File: src/rtl/cnn_cfg_pkg.sv
// Shared constants and the writer state encoding for the conv stage.
// The input reader and the result writer both use these values.
package cnn_cfg_pkg;

    localparam int DATA_W  = 8;
    localparam int ADDR_W  = 15;
    localparam int CH      = 32;
    localparam int ROW_WIN = 61;
    localparam int MAX_WIN = 672;
    localparam int TIME_W  = 13;

    typedef enum logic [1:0] {
        S_IDLE    = 2'd0,
        S_COLLECT = 2'd1,
        S_END     = 2'd2,
        S_DONE    = 2'd3
    } wr_state_e;

    function automatic int cnt_w(input int n);
        return (n <= 1) ? 1 : $clog2(n);
    endfunction

endpackage

File: src/rtl/conv_result_writer_win_counter.sv
// Beat, column and window counters for the result writer.
// Each counter has a terminal-count flag.
module win_counter
    import cnn_cfg_pkg::*;
#(
    parameter int CH      = cnn_cfg_pkg::CH,
    parameter int ROW_WIN = cnn_cfg_pkg::ROW_WIN,
    parameter int MAX_WIN = cnn_cfg_pkg::MAX_WIN,
    localparam int BEAT_W = cnt_w(CH),
    localparam int COL_W  = cnt_w(ROW_WIN)
) (
    input  logic              clk,
    input  logic              rst_n,
    input  logic              clr,
    input  logic              beat_inc,
    output logic [BEAT_W-1:0] beat_cnt,
    output logic              beat_last,
    output logic              col_last,
    output logic [TIME_W-1:0] conv_time,
    output logic              time_last,
    output logic              time_full
);

    logic [BEAT_W-1:0] beat_cnt_q, beat_cnt_d;
    logic [COL_W-1:0]  col_cnt_q, col_cnt_d;
    logic [TIME_W-1:0] conv_time_q, conv_time_d;

    assign beat_last = (beat_cnt_q == BEAT_W'(CH - 1));
    assign col_last  = (col_cnt_q == COL_W'(ROW_WIN - 1));
    assign time_last = (conv_time_q == TIME_W'(MAX_WIN - 1));
    assign time_full = (conv_time_q == TIME_W'(MAX_WIN));

    always_comb begin
        beat_cnt_d  = beat_cnt_q;
        col_cnt_d   = col_cnt_q;
        conv_time_d = conv_time_q;
        if (clr) begin
            beat_cnt_d  = '0;
            col_cnt_d   = '0;
            conv_time_d = '0;
        end else if (beat_inc) begin
            if (beat_last) begin
                beat_cnt_d = '0;
                if (!time_full) begin
                    conv_time_d = conv_time_q + 1'b1;
                end
                // col_cnt counts completed windows within the row
                if (col_last) begin
                    col_cnt_d = '0;
                end else begin
                    col_cnt_d = col_cnt_q + 1'b1;
                end
            end else begin
                beat_cnt_d = beat_cnt_q + 1'b1;
            end
        end
    end

    always_ff @(posedge clk or negedge rst_n) begin
        if (!rst_n) begin
            beat_cnt_q  <= '0;
            col_cnt_q   <= '0;
            conv_time_q <= '0;
        end else begin
            beat_cnt_q  <= beat_cnt_d;
            col_cnt_q   <= col_cnt_d;
            conv_time_q <= conv_time_d;
        end
    end

    assign beat_cnt  = beat_cnt_q;
    assign conv_time = conv_time_q;

endmodule

File: src/rtl/conv_result_writer.sv
// Writes the conv-stage result stream into the feature-map RAM and issues
// the per-window conv_end / conv_time handshake to the input feeder.
//
// state   | meaning
// IDLE    | waiting for start; beats are dropped and flagged
// COLLECT | accepting beats of the current window
// END     | window just completed; conv_end high; beat here opens the next window
// DONE    | all windows written; layer_done high; beats dropped and flagged
module conv_result_writer
    import cnn_cfg_pkg::*;
#(
    parameter int DATA_W  = cnn_cfg_pkg::DATA_W,
    parameter int ADDR_W  = cnn_cfg_pkg::ADDR_W,
    parameter int CH      = cnn_cfg_pkg::CH,
    parameter int ROW_WIN = cnn_cfg_pkg::ROW_WIN,
    parameter int MAX_WIN = cnn_cfg_pkg::MAX_WIN
) (
    input  logic              clk,
    input  logic              rst_n,
    input  logic              start,
    input  logic              out_valid,
    input  logic [DATA_W-1:0] out_data,
    output logic              wr_en,
    output logic [ADDR_W-1:0] wr_addr,
    output logic [DATA_W-1:0] wr_data,
    output logic [TIME_W-1:0] conv_time,
    output logic              conv_end,
    output logic              row_end,
    output logic              layer_done,
    output logic              overflow,
    output logic              busy
);

    localparam int BEAT_W = cnt_w(CH);

    wr_state_e         state_q, state_d;
    logic [ADDR_W-1:0] base_q, base_d;
    logic              wr_en_q, wr_en_d;
    logic [ADDR_W-1:0] wr_addr_q, wr_addr_d;
    logic [DATA_W-1:0] wr_data_q, wr_data_d;
    logic              conv_end_q, conv_end_d;
    logic              row_end_q, row_end_d;
    logic              overflow_q, overflow_d;

    logic              accept;
    logic              win_done;
    logic [BEAT_W-1:0] beat_cnt;
    logic              beat_last;
    logic              col_last;
    logic              time_last;
    logic              time_full;

    win_counter #(
        .CH      (CH),
        .ROW_WIN (ROW_WIN),
        .MAX_WIN (MAX_WIN)
    ) u_win_counter (
        .clk       (clk),
        .rst_n     (rst_n),
        .clr       (start),
        .beat_inc  (accept),
        .beat_cnt  (beat_cnt),
        .beat_last (beat_last),
        .col_last  (col_last),
        .conv_time (conv_time),
        .time_last (time_last),
        .time_full (time_full)
    );

    always_comb begin
        state_d = state_q;
        accept  = 1'b0;
        unique case (state_q)
            S_IDLE: begin
                if (start) state_d = S_COLLECT;
            end
            S_COLLECT: begin
                accept = out_valid && !start;
                if (start) begin
                    state_d = S_COLLECT;
                end else if (accept && beat_last) begin
                    state_d = S_END;
                end
            end
            S_END: begin
                // once the final window closes, nothing more is accepted
                accept = out_valid && !start && !time_full;
                if (start) begin
                    state_d = S_COLLECT;
                end else if (time_full) begin
                    state_d = S_DONE;
                end else if (accept && beat_last) begin
                    state_d = S_END;
                end else begin
                    state_d = S_COLLECT;
                end
            end
            S_DONE: begin
                if (start) state_d = S_COLLECT;
            end
            default: state_d = S_IDLE;
        endcase
    end

    assign win_done = accept && beat_last;

    always_comb begin
        base_d     = base_q;
        wr_en_d    = accept;
        wr_addr_d  = wr_addr_q;
        wr_data_d  = wr_data_q;
        conv_end_d = win_done;
        row_end_d  = win_done && col_last;
        overflow_d = overflow_q;

        if (accept) begin
            wr_addr_d = base_q + ADDR_W'(beat_cnt);
            wr_data_d = out_data;
        end

        if (start) begin
            base_d     = '0;
            overflow_d = 1'b0;
        end else begin
            // base stops at the last window so it never wraps past the RAM
            if (win_done && !time_last) begin
                base_d = base_q + ADDR_W'(CH);
            end
            if (out_valid && !accept) begin
                overflow_d = 1'b1;
            end
        end
    end

    always_ff @(posedge clk or negedge rst_n) begin
        if (!rst_n) begin
            state_q    <= S_IDLE;
            base_q     <= '0;
            wr_en_q    <= 1'b0;
            wr_addr_q  <= '0;
            wr_data_q  <= '0;
            conv_end_q <= 1'b0;
            row_end_q  <= 1'b0;
            overflow_q <= 1'b0;
        end else begin
            state_q    <= state_d;
            base_q     <= base_d;
            wr_en_q    <= wr_en_d;
            wr_addr_q  <= wr_addr_d;
            wr_data_q  <= wr_data_d;
            conv_end_q <= conv_end_d;
            row_end_q  <= row_end_d;
            overflow_q <= overflow_d;
        end
    end

    assign wr_en      = wr_en_q;
    assign wr_addr    = wr_addr_q;
    assign wr_data    = wr_data_q;
    assign conv_end   = conv_end_q;
    assign row_end    = row_end_q;
    assign overflow   = overflow_q;
    assign layer_done = (state_q == S_DONE);
    assign busy       = (state_q == S_COLLECT) || (state_q == S_END);

endmodule
File: config.mk
export PLATFORM = asap7
export DESIGN_NAME = conv_result_writer
export DESIGN_NICKNAME = d
export VERILOG_FILES = /design/src/rtl/cnn_cfg_pkg.sv /design/src/rtl/conv_result_writer_win_counter.sv /design/src/rtl/conv_result_writer.sv
export SDC_FILE = /design/constraint.sdc
export NUM_CORES = 1
export LEC_CHECK = 0
export ABC_AREA = 1
export ABC_CLOCK_PERIOD_IN_PS = 260
export BUFFER_PORTS_ARGS = -buffer_cell BUFx2_ASAP7_75t_R
export CELL_PAD_IN_SITES_DETAIL_PLACEMENT = 0
export CELL_PAD_IN_SITES_GLOBAL_PLACEMENT = 1
export CORE_MARGIN = 2
export CORE_UTILIZATION = 48
export CORNER = BC
export CTS_BUF_LIST = BUFx4_ASAP7_75t_R BUFx8_ASAP7_75t_R
export DETAILED_ROUTE_END_ITERATION = 6
export GPL_TIMING_DRIVEN = 0
export PLACE_DENSITY = 0.93
export SKIP_LAST_GASP = 1
export SLEW_MARGIN = 0
export SYNTH_ARGS = -nofsm -noshare
export SYNTH_HDL_FRONTEND = slang
export SYNTH_SLANG_ARGS = --single-unit
File: constraint.sdc
# times in ps, capacitances in fF
create_clock -name clk -period 260 [get_ports clk]
set_input_delay 39 -clock clk [delete_from_list [all_inputs] [get_ports clk]]
set_output_delay 39 -clock clk [all_outputs]
set_load 0.5 [all_outputs]
==> run metrics, run 1 <==
status=finished clean; ant diodes=0; # DRC=0; Setup WS post-layout=29.8 ps; Setup Buffers After CTS=0; number of hold violations in the final report=0; Port Buffers=52; global route overflow=0; Slew @ Worst Pin=224 ps; Die W=14.8 µm; PD cells=8660 nW/µm²; ranking of synthesized cells by area=DFFASRHQNx1, NAND2x1, NOR2x1; slowest cell on the critical path=DFFASRHQNx1; Critical Path Max Stage Delay=63 ps; Max-slew headroom=29.9%; Final #Nets=548; share of cells above drive strength 1=25.5%; CP max FO=9; DRT Pass-1 Iters=3; Die ar.=219 µm²; clk buf depth=2; Final GP Congestion=0.525; Hold Path Class=primary input to flop; row count=39; Die Ht=14.8 µm; clk slew on worst S/H paths=16 ps; ANT nets after route=0; Worst EP arrival=262 ps; Initial Util=49.7%; post-synth top area cell=DFFASRHQNx1; gr usage total=5.80%; Routed Wire Length=991 µm; Static Leak=32.6 nW; cts bufs inserted=9; Synth Cell Area=55.9 µm²; clock sink count=63; Seq cells post-synth=63; DR iter-0 viols=46; Commonest cells post-synth=NAND2x1, DFFASRHQNx1, INVx1, NOR2x1, AO21x1; final setup vio count=0; Synth warnings=1; Layout area overhead=18.4%; Core ar.=113 µm²; critical path launch point type=flop; period utilization=88.5%; Root Driver=BUFx4; DR WL/cell=1.60 µm; syn_area_per_cell=0.136 µm²; post-CTS sizing=0; Max-cap violations=0; Fillers=619; Post-Synthesis Cells=411; Slew Viols, Final=0; first-pass GRT wire length=1.65 mm; Critical Path RT=291 ps; crit end category=flop; Peak supply drop=4480 µV; vias per cell=5.74; sequential share of the synthesized area=42.7%; Post-synth top flop=DFFASRHQNx1; # IOs=54; FMAX=4.34 GHz; CTS Hold Buffers Added=0; fraction of registers with async set or reset after synthesis=100%; detailed-route via count=3550; Clock Skews=3.07 ps; largest net degree at the start of global routing=64; later-pin clock latency in the skew report=46 ps; dpl ws=33.4 ps; H-tree depth=3; most frequent cell after synthesis=NAND2x1; CTS tree=built; Pwr Total=0.573 mW; Setup TNS=0 ps; crit path time final=230 ps; number of distinct library cells after synthesis=34; DPL Wire Length=754 µm; Worst Hold Slack=4.27 ps; RSZ-0062 raised after global routing=no; Setup CP Type=flop to flop; CP dominant cell by count=NAND2x1; Yosys top cell area share=42.7%; vias in the first global route=3420; CP Cell Sequence=INVx3 -> NOR2x1 -> NAND2x1 -> NOR2x1 -> AOI21x1 -> OAI21x1 -> OAI21x1 -> NAND2x1 -> NAND2x1
-- kinds of logic after synthesis --
family / synth area share (%)
simple gates: 30.8
compound gates: 13.5
flops: 42.7
buf+inv: 8.89
xor+xnor: 4.02
other cells: 0.0782
-- path summary, 6_finish.rpt --
path | end | slack, ps | startpoint | cells past startpoint
min reg2reg | u_win_counter.col_cnt_q[4]$_DFFE_PN0P_ | 38 | u_win_counter.col_cnt_q[4]$_DFFE_PN0P_ | 1
min | wr_data[7]$_DFFE_PN0P_ | 4 | out_data[7] | 2
max | base_q[10]$_DFFE_PN0P_ | 30 | u_win_counter.conv_time[2]$_DFFE_PN0P_ | 9
max in group asynchronous | u_win_counter.conv_time[9]$_DFFE_PN0P_ | 180 | rst_n | 1
max reg2reg | base_q[10]$_DFFE_PN0P_ | 30 | u_win_counter.conv_time[2]$_DFFE_PN0P_ | 9
min in group asynchronous | wr_en$_DFF_PN0_ | 26 | rst_n | 1
-- critical path: cells and delay by family (launching register included) --
kind	cells	cell delay [ps]
simple gates	5	55
flops	1	63
compound gates	3	77
buf+inv	1	17
-- through the flow --
stage	cells	utilization, %	cell area [µm²]
floorplan	473	-	58.6
global placement	603	57.5	64.7
detailed placement	603	57.5	64.7
CTS	619	58.8	66.2
global route	619	58.8	66.2
finish	619	58.8	66.2
-- final cells by class --
cell class	count	area (µm²)	share of cell area [%]
repair buffers	52	3.79	5.73
plain buffers	13	1.41	2.14
clock buffers	12	1.22	1.85
flip-flops and latches	63	23.9	36.1
well taps	78	2.27	3.44
inverters	73	3.56	5.38
clock inverters	4	0.262	0.397
multi-input cells	261	27.0	40.8
tie cells	63	2.76	4.16
-- report_power, final --
part / switching (mW) / internal, mW / total, mW
registers: 0.00885 / 0.230 / 0.239
logic: 0.0547 / 0.0335 / 0.0882
clock network: 0.131 / 0.115 / 0.246
total: 0.194 / 0.379 / 0.573
-- layout by cell type (no fill, tap or decap), types with 2 or more instances in the layout --
master / Yosys / routed
NAND2x2: 7 / 7
XOR2x2: 13 / 13
NAND2x1: 68 / 68
INVx2: 3 / 6
NAND3x2: 2 / 2
AND3x1: 7 / 7
NOR2x2: 5 / 5
INVx4: 1 / 2
INVx3: 4 / 4
BUFx4f: 2 / 2
NOR3x1: 4 / 4
NOR2x1: 63 / 63
NAND3x1: 7 / 7
BUFx4: 0 / 12
OAI21x1: 19 / 19
DFFASRHQNx1: 63 / 63
BUFx6f: 2 / 2
AOI21x1: 9 / 9
INVx1: 63 / 63
AND2x2: 11 / 11
OA21x2: 6 / 6
BUFx3: 3 / 3
AO21x1: 33 / 33
BUFx2: 5 / 57
TIEHIx1: 1 / 63
-- sequential cells by signal, summed over array words and instances, names as in the netlist --
| register | count |
|---|---|
| base_q | 10 |
| conv_end | 1 |
| overflow | 1 |
| row_end | 1 |
| state_q | 2 |
| u_win_counter.beat_cnt | 5 |
| u_win_counter.col_cnt_q | 6 |
| u_win_counter.conv_time | 13 |
| wr_addr | 15 |
| wr_data | 8 |
| wr_en | 1 |
-- routing by layer --
| metal | GRT usage [%] | part of all wire (%) | routed length [µm] |
|---|---|---|---|
| M4 | 2.16 | 8.4 | 83 |
| M7 | 0 | 0 | 0 |
| M5 | 1.53 | 2.1 | 21 |
| M6 | 0 | 0 | 0 |
| M2 | 13.5 | 43 | 425 |
| M3 | 11.2 | 46 | 459 |
No activity file was read; power rests on OpenSTA's default activity.
==> inputs of run 2 (changes only) <==
Settings changed: BUFFER_PORTS_ARGS -buffer_cell BUFx2_ASAP7_75t_R to -buffer_cell BUFx4_ASAP7_75t_R.
==> run metrics, run 2 (synthesized netlist as in run 1, its figures left out) <==
DR iter-0 viols=71 (+54%); CP dominant cell by count=NAND2x1; GRT M3 Usage=11.3% (+0.17 points); status=finished clean; number of hold violations in the final report=0 (unchanged); final setup vio count=0 (unchanged); Die ar.=219 µm² (unchanged); detailed-route via count=3608 (+1.6%); crit end category=flop; largest net degree at the start of global routing=64 (unchanged); Buf/Inv on CP=1 (unchanged); DR WL M4=84 µm (+1.2%); Comb pwr share=16.2% (+0.8 points); Cells after DPL=603 (unchanged); Pint=0.400 mW (+5.5%); GR Util M2=13.5% (about the same); Port Buffers=52 (unchanged); Worst EP arrival=266 ps (+4 ps); Psw=0.205 mW (+5.5%); Top delay family on crit path=compound AO/OA/AOI/OAI gates; Flop pwr share=39.5% (-2.2 points); Die Ht=14.8 µm (unchanged); DRT Pass-1 Iters=2 (-1); first-pass GRT wire length=1.66 mm (+0.60%); clk slew on worst S/H paths=17 ps (about the same); critical path launch point type=flop; most frequent cells in the layout=NAND2x1, INVx1, NOR2x1, DFFASRHQNx1, TIEHIx1; Reg2Reg Launch Point=u_win_counter.conv_time[2]$_DFFE_PN0P_; # DRC=0 (unchanged); CTS Hold Buffers Added=0 (unchanged); Sw Ratio=33.9% (about the same); M3 wire length=484 µm (+5.4%); Clock Power Share=44.4% (+1.5 points); gr usage total=5.82% (+0.022 points); post-CTS sizing=0 (unchanged); Fillers=644 (+4.0%); Static Leak=34.6 nW (+6.2%); share of cells above drive strength 1=25.5% (unchanged); Slew @ Worst Pin=130 ps (-94.0 ps); Routed Wire Length=1.00 mm (+0.91%); DPL Wire Length=770 µm (+2.1%); Slew Viols, Final=0 (unchanged); CP max FO=9 (unchanged); r2r endpoint=base_q[13]$_DFFE_PN0P_; ant diodes=0 (unchanged); global route overflow=0 (unchanged); Max-slew headroom=59.2% (+29 points); later-pin clock latency in the skew report=46 ps (about the same); clk buf depth=2 (unchanged); CTS tree=built; worst reg2reg path depth=9 (unchanged); Die W=14.8 µm (unchanged); Final #Nets=548 (unchanged); Layout area overhead=21.4%; crit path time final=233 ps (+2.69 ps); Max-cap violations=0 (unchanged); Critical Path RT=293 ps (about the same); RSZ-0062 raised after global routing=no; ANT nets after route=0 (unchanged); # IOs=54 (unchanged); vias in the first global route=3463 (+1.3%); Critical Path Max Stage Delay=64 ps (about the same); Worst R2R Setup Slack=27 ps (-3 ps); Core ar.=113 µm² (unchanged); Initial Util=49.7% (unchanged); max reg flops=15 (unchanged); final cell count without fillers=619 (unchanged); Hold Path Class=primary input to async pin; FMAX=4.29 GHz (-1.2%); row count=39 (unchanged); Root Driver=BUFx4; Setup CP Type=flop to flop; period utilization=89.6% (+1.0 points); DR WL/cell=1.62 µm (+0.91%); vias per cell=5.83 (+1.6%); Setup TNS=0 ps (unchanged); Peak supply drop=4110 µV (-8.3%); clock sink count=63 (unchanged); cts bufs inserted=9 (unchanged); commonest non-fill, non-tap cell in the layout=NAND2x1; Final GP Congestion=0.526 (about the same); global route hottest layer=M2; Clock Skews=3.30 ps (+0.233 ps); PD cells=8910 nW/µm² (+2.9%); CP Cell Sequence=INVx3 -> NOR2x1 -> NAND2x1 -> NOR2x1 -> AOI21x1 -> OAI21x1 -> OAI21x1 -> NAND2x1 -> NAND2x1; wl on M2=409 µm (-3.8%); GRT M4 Usage=1.90% (-0.26 points); H-tree depth=3 (unchanged); slowest cell on the critical path=DFFASRHQNx1; Setup Buffers After CTS=0 (unchanged)
run 2: cell count changes in the layout (fill, tap and decap cells not counted):
cell and delta:
BUFx8 +2, INVx4 -1, INVx5 +1, BUFx2 -52, INVx3 +3, INVx2 -2, BUFx4 +49
run 2: how the worst max path moves through the flow:
stage                                                      start                                 endpoint  depth (start not counted)
after floorplan           u_win_counter.conv_time[8]$_DFFE_PN0P_  u_win_counter.conv_time[11]$_DFFE_PN0P_                          9
after global placement    u_win_counter.conv_time[2]$_DFFE_PN0P_                   base_q[12]$_DFFE_PN0P_                          9
after detailed placement  u_win_counter.conv_time[2]$_DFFE_PN0P_                   base_q[13]$_DFFE_PN0P_                          9
after CTS                 u_win_counter.conv_time[2]$_DFFE_PN0P_                   base_q[13]$_DFFE_PN0P_                          9
after global routing      u_win_counter.conv_time[2]$_DFFE_PN0P_                   base_q[13]$_DFFE_PN0P_                          9
final                     u_win_counter.conv_time[2]$_DFFE_PN0P_                   base_q[13]$_DFFE_PN0P_                          9
run 2: final cells by class:
| class | count | area, µm² | area share [%] |
|---|---|---|---|
| Multi-Input combinational cell | 261 | 27.0 | 39.8 |
| Sequential cell | 63 | 23.9 | 35.2 |
| Timing Repair Buffer | 52 | 5.31 | 7.82 |
| Inverter | 73 | 3.56 | 5.24 |
| Tie cell | 63 | 2.76 | 4.06 |
| Tap cell | 78 | 2.27 | 3.35 |
| Buffer | 13 | 1.41 | 2.08 |
| Clock buffer | 11 | 1.27 | 1.87 |
| Clock inverter | 5 | 0.379 | 0.559 |
run 2: through the flow:
step                instance area (µm²)  hold WS [ps]  utilization [%]  setup slack [ps]  total power, mW
global placement                   66.2          37.7             58.8              32.8            0.343
finish                             67.9          9.26             60.3              27.1            0.605
floorplan                          58.6          22.1                -              47.6            0.303
global route                       67.9          7.45             60.3              18.0            0.626
CTS                                67.9          8.74             60.3              27.5            0.609
detailed placement                 66.2          38.6             58.8              30.8            0.344
run 2: power by group through the flow:
stage / sequential (mW) / clock [mW] / combinational (mW)
after detailed placement: 0.245 / 0 / 0.0987
final: 0.239 / 0.268 / 0.0977
after global placement: 0.245 / 0 / 0.0979
after floorplan: 0.244 / 0 / 0.0590
after CTS: 0.239 / 0.271 / 0.0990
after global routing: 0.239 / 0.283 / 0.104
run 2: worst register-to-register path: cells and delay by family (launching register included):
kind	cells	stage delay [ps]
simple gates	5	60
buf+inv	1	18
flops	1	64
compound gates	3	77
run 2: per-layer routing:
layer  part of all wire (%)  vias to the layer above
M1                        -                     1432
M2                       41                     2000
M3                       48                      151
M4                      8.4                       25
M5                      2.2                        0
M6                        0                        0
M7                        0                        -
==> inputs of run 3 (changes only) <==
--- a/config.mk
+++ b/config.mk
@@ -7,5 +7,5 @@
 export LEC_CHECK = 0
 export ABC_AREA = 1
-export ABC_CLOCK_PERIOD_IN_PS = 260
+export ABC_CLOCK_PERIOD_IN_PS = 230
 export BUFFER_PORTS_ARGS = -buffer_cell BUFx4_ASAP7_75t_R
 export CELL_PAD_IN_SITES_DETAIL_PLACEMENT = 0
==> constraint.sdc (replaced) <==
# times in ps, capacitances in fF
create_clock -name clk -period 230 [get_ports clk]
set_input_delay 46 -clock clk [delete_from_list [all_inputs] [get_ports clk]]
set_output_delay 46 -clock clk [all_outputs]
set_load 0.5 [all_outputs]
==> run metrics, run 3 (synthesized netlist as in run 1, its figures left out) <==
status=finished clean; Critical Path Max Stage Delay=56 ps (-8 ps); final core occ=61.1% (+0.80 points); PD cells=9960 nW/µm² (+12%); Top delay family on crit path=simple AND/OR/NAND/NOR gates; period utilization=96.0% (+6.4 points); crit path time final=221 ps (-12.1 ps); RSZ-0062 raised after global routing=yes; Setup CP Type=flop to flop; Hold Path Class=primary input to async pin; # IOs=54 (unchanged); detailed-route via count=3628 (+0.55%); Layout area overhead=23.0%; Comb pwr share=16.5% (+0.3 points); clk buf depth=2 (unchanged); clock sink count=63 (unchanged); cts bufs inserted=9 (unchanged); DR WL/cell=1.59 µm (-1.8%); most frequent cells in the layout=NAND2x1, INVx1, NOR2x1, DFFASRHQNx1, TIEHIx1; CP Cell Sequence=INVx2 -> NOR2x2 -> NAND3x2 -> INVx1 -> OAI21x1 -> NAND2x1 -> BUFx3 -> AND2x2 -> NOR2x1 -> AND2x2; Slew Viols, Final=0 (unchanged); Clock Power Share=44.1% (-0.3 points); Flop pwr share=39.4% (about the same); Port Buffers=52 (unchanged); Die ar.=219 µm² (unchanged); Max-slew headroom=58.1% (-1.2 points); crit end category=flop; first-pass GRT wire length=1.67 mm (+0.24%); Sw Ratio=33.7% (-0.17 points); Root Driver=BUFx4; Final #Nets=557 (+1.6%); vias in the first global route=3483 (+0.58%); Routed Wire Length=996 µm (-0.40%); gr usage total=5.83% (+0.0096 points); final instance area=68.8 µm² (+1.3%); placed instance area=66.2 µm² (unchanged); slowest cell on the critical path=DFFASRHQNx1; CP max FO=10 (+1); Static Leak=35.8 nW (+3.6%); H-tree depth=3 (unchanged); dpl ws=0.796 ps (-30.0 ps); # DRC=0 (unchanged); DPL Wire Length=770 µm (unchanged); Critical Path RT=262 ps (-30 ps); clk slew on worst S/H paths=17 ps (about the same); Slew @ Worst Pin=134 ps (+3.72 ps); Pint=0.454 mW (+14%); later-pin clock latency in the skew report=46 ps (about the same); DRT Pass-1 Iters=3 (+1); FMAX=4.53 GHz (+5.5%); Psw=0.231 mW (+13%); Die Ht=14.8 µm (unchanged); vias per cell=5.78 (-0.89%); Initial Util=49.7% (unchanged); Peak supply drop=4660 µV (+14%); ant diodes=0 (unchanged); Cells after DPL=603 (unchanged); row count=39 (unchanged); CTS tree=built; critical path launch point type=flop; Max-cap violations=0 (unchanged); Clock Skews=3.28 ps (-0.0188 ps); Core ar.=113 µm² (unchanged); global route overflow=0 (unchanged); Setup WS post-layout=9.16 ps (-17.9 ps); final setup vio count=0 (unchanged); Worst Hold Slack=15.4 ps (+6.18 ps); share of cells above drive strength 1=26.7% (+1.2 points); largest net degree at the start of global routing=64 (unchanged); Buf/Inv on CP=3 (+2); commonest non-fill, non-tap cell in the layout=NAND2x1; ANT nets after route=0 (unchanged); number of hold violations in the final report=0 (unchanged); Worst EP arrival=253 ps (-12 ps); max reg flops=15 (unchanged); DR iter-0 viols=66 (-7.0%); Die W=14.8 µm (unchanged); CP dominant cell by count=AND2x2; final cell count without fillers=628 (+1.5%); Final GP Congestion=0.526 (unchanged)
[run 3: cell types whose count changed in the layout (fill, tap and decap cells not counted)]
cell,change
BUFx3,+7
BUFx6f,+2
[run 3: cell type report]
class / instances / area, µm²
buffer: 13 / 1.41
fill: 641 / 43.8
multi-input combinational: 261 / 27.0
tie: 63 / 2.76
clock buffer: 11 / 1.27
sequential: 63 / 23.9
timing repair buffer: 61 / 6.21
tap: 78 / 2.27
inverter: 73 / 3.56
clock inverter: 5 / 0.379
[run 3: power groups by stage]
stage	Sequential [mW]	Combinational, mW	Clock, mW
4_1_cts	0.270	0.113	0.306
3_5_place_dp	0.277	0.112	0
2_1_floorplan	0.276	0.0667	0
6_report	0.270	0.113	0.302
5_1_grt	0.270	0.120	0.320
3_3_place_gp	0.277	0.111	0
[run 3: what timing repair did]
| item | in CTS | in global routing |
|---|---|---|
| pin swaps | 1 | 3 |
| setup buffers | 2 | 7 |
| hold buffers | 0 | 0 |
| resized for setup | 0 | 0 |
| setup endpoints to repair | 10 | 12 |
[run 3: layer usage]
metal,global-route usage [%],wire (µm),part of all wire [%],vias to the layer above
M7,0,0,0,-
M6,0,0,0,0
M5,1.70,22,2.2,0
M4,1.90,84,8.4,28
M3,11.4,482,48,154
M2,13.5,407,41,1996
M1,-,-,-,1450
[run 3: path summary, 6_finish.rpt]
check	depth (start not counted)	from	to	slack, ps
worst min register to register	1	u_win_counter.col_cnt_q[4]$_DFFE_PN0P_	u_win_counter.col_cnt_q[4]$_DFFE_PN0P_	39
worst max register to register	10	state_q[0]$_DFFE_PN0P_	u_win_counter.beat_cnt[3]$_DFFE_PN0P_	9
min in group clk	2	out_data[7]	wr_data[7]$_DFFE_PN0P_	17
worst min-delay path	1	rst_n	base_q[14]$_DFFE_PN0P_	15
max in group asynchronous	1	rst_n	u_win_counter.conv_time[0]$_DFFE_PN0P_	177
worst max-delay path	10	state_q[0]$_DFFE_PN0P_	u_win_counter.beat_cnt[3]$_DFFE_PN0P_	9
[run 3: through the flow]
step	power, mW	setup TNS, ps
after floorplan	0.343	0
after global placement	0.387	0
after detailed placement	0.388	0
after CTS	0.689	0
after global routing	0.711	-1.31
final	0.685	0
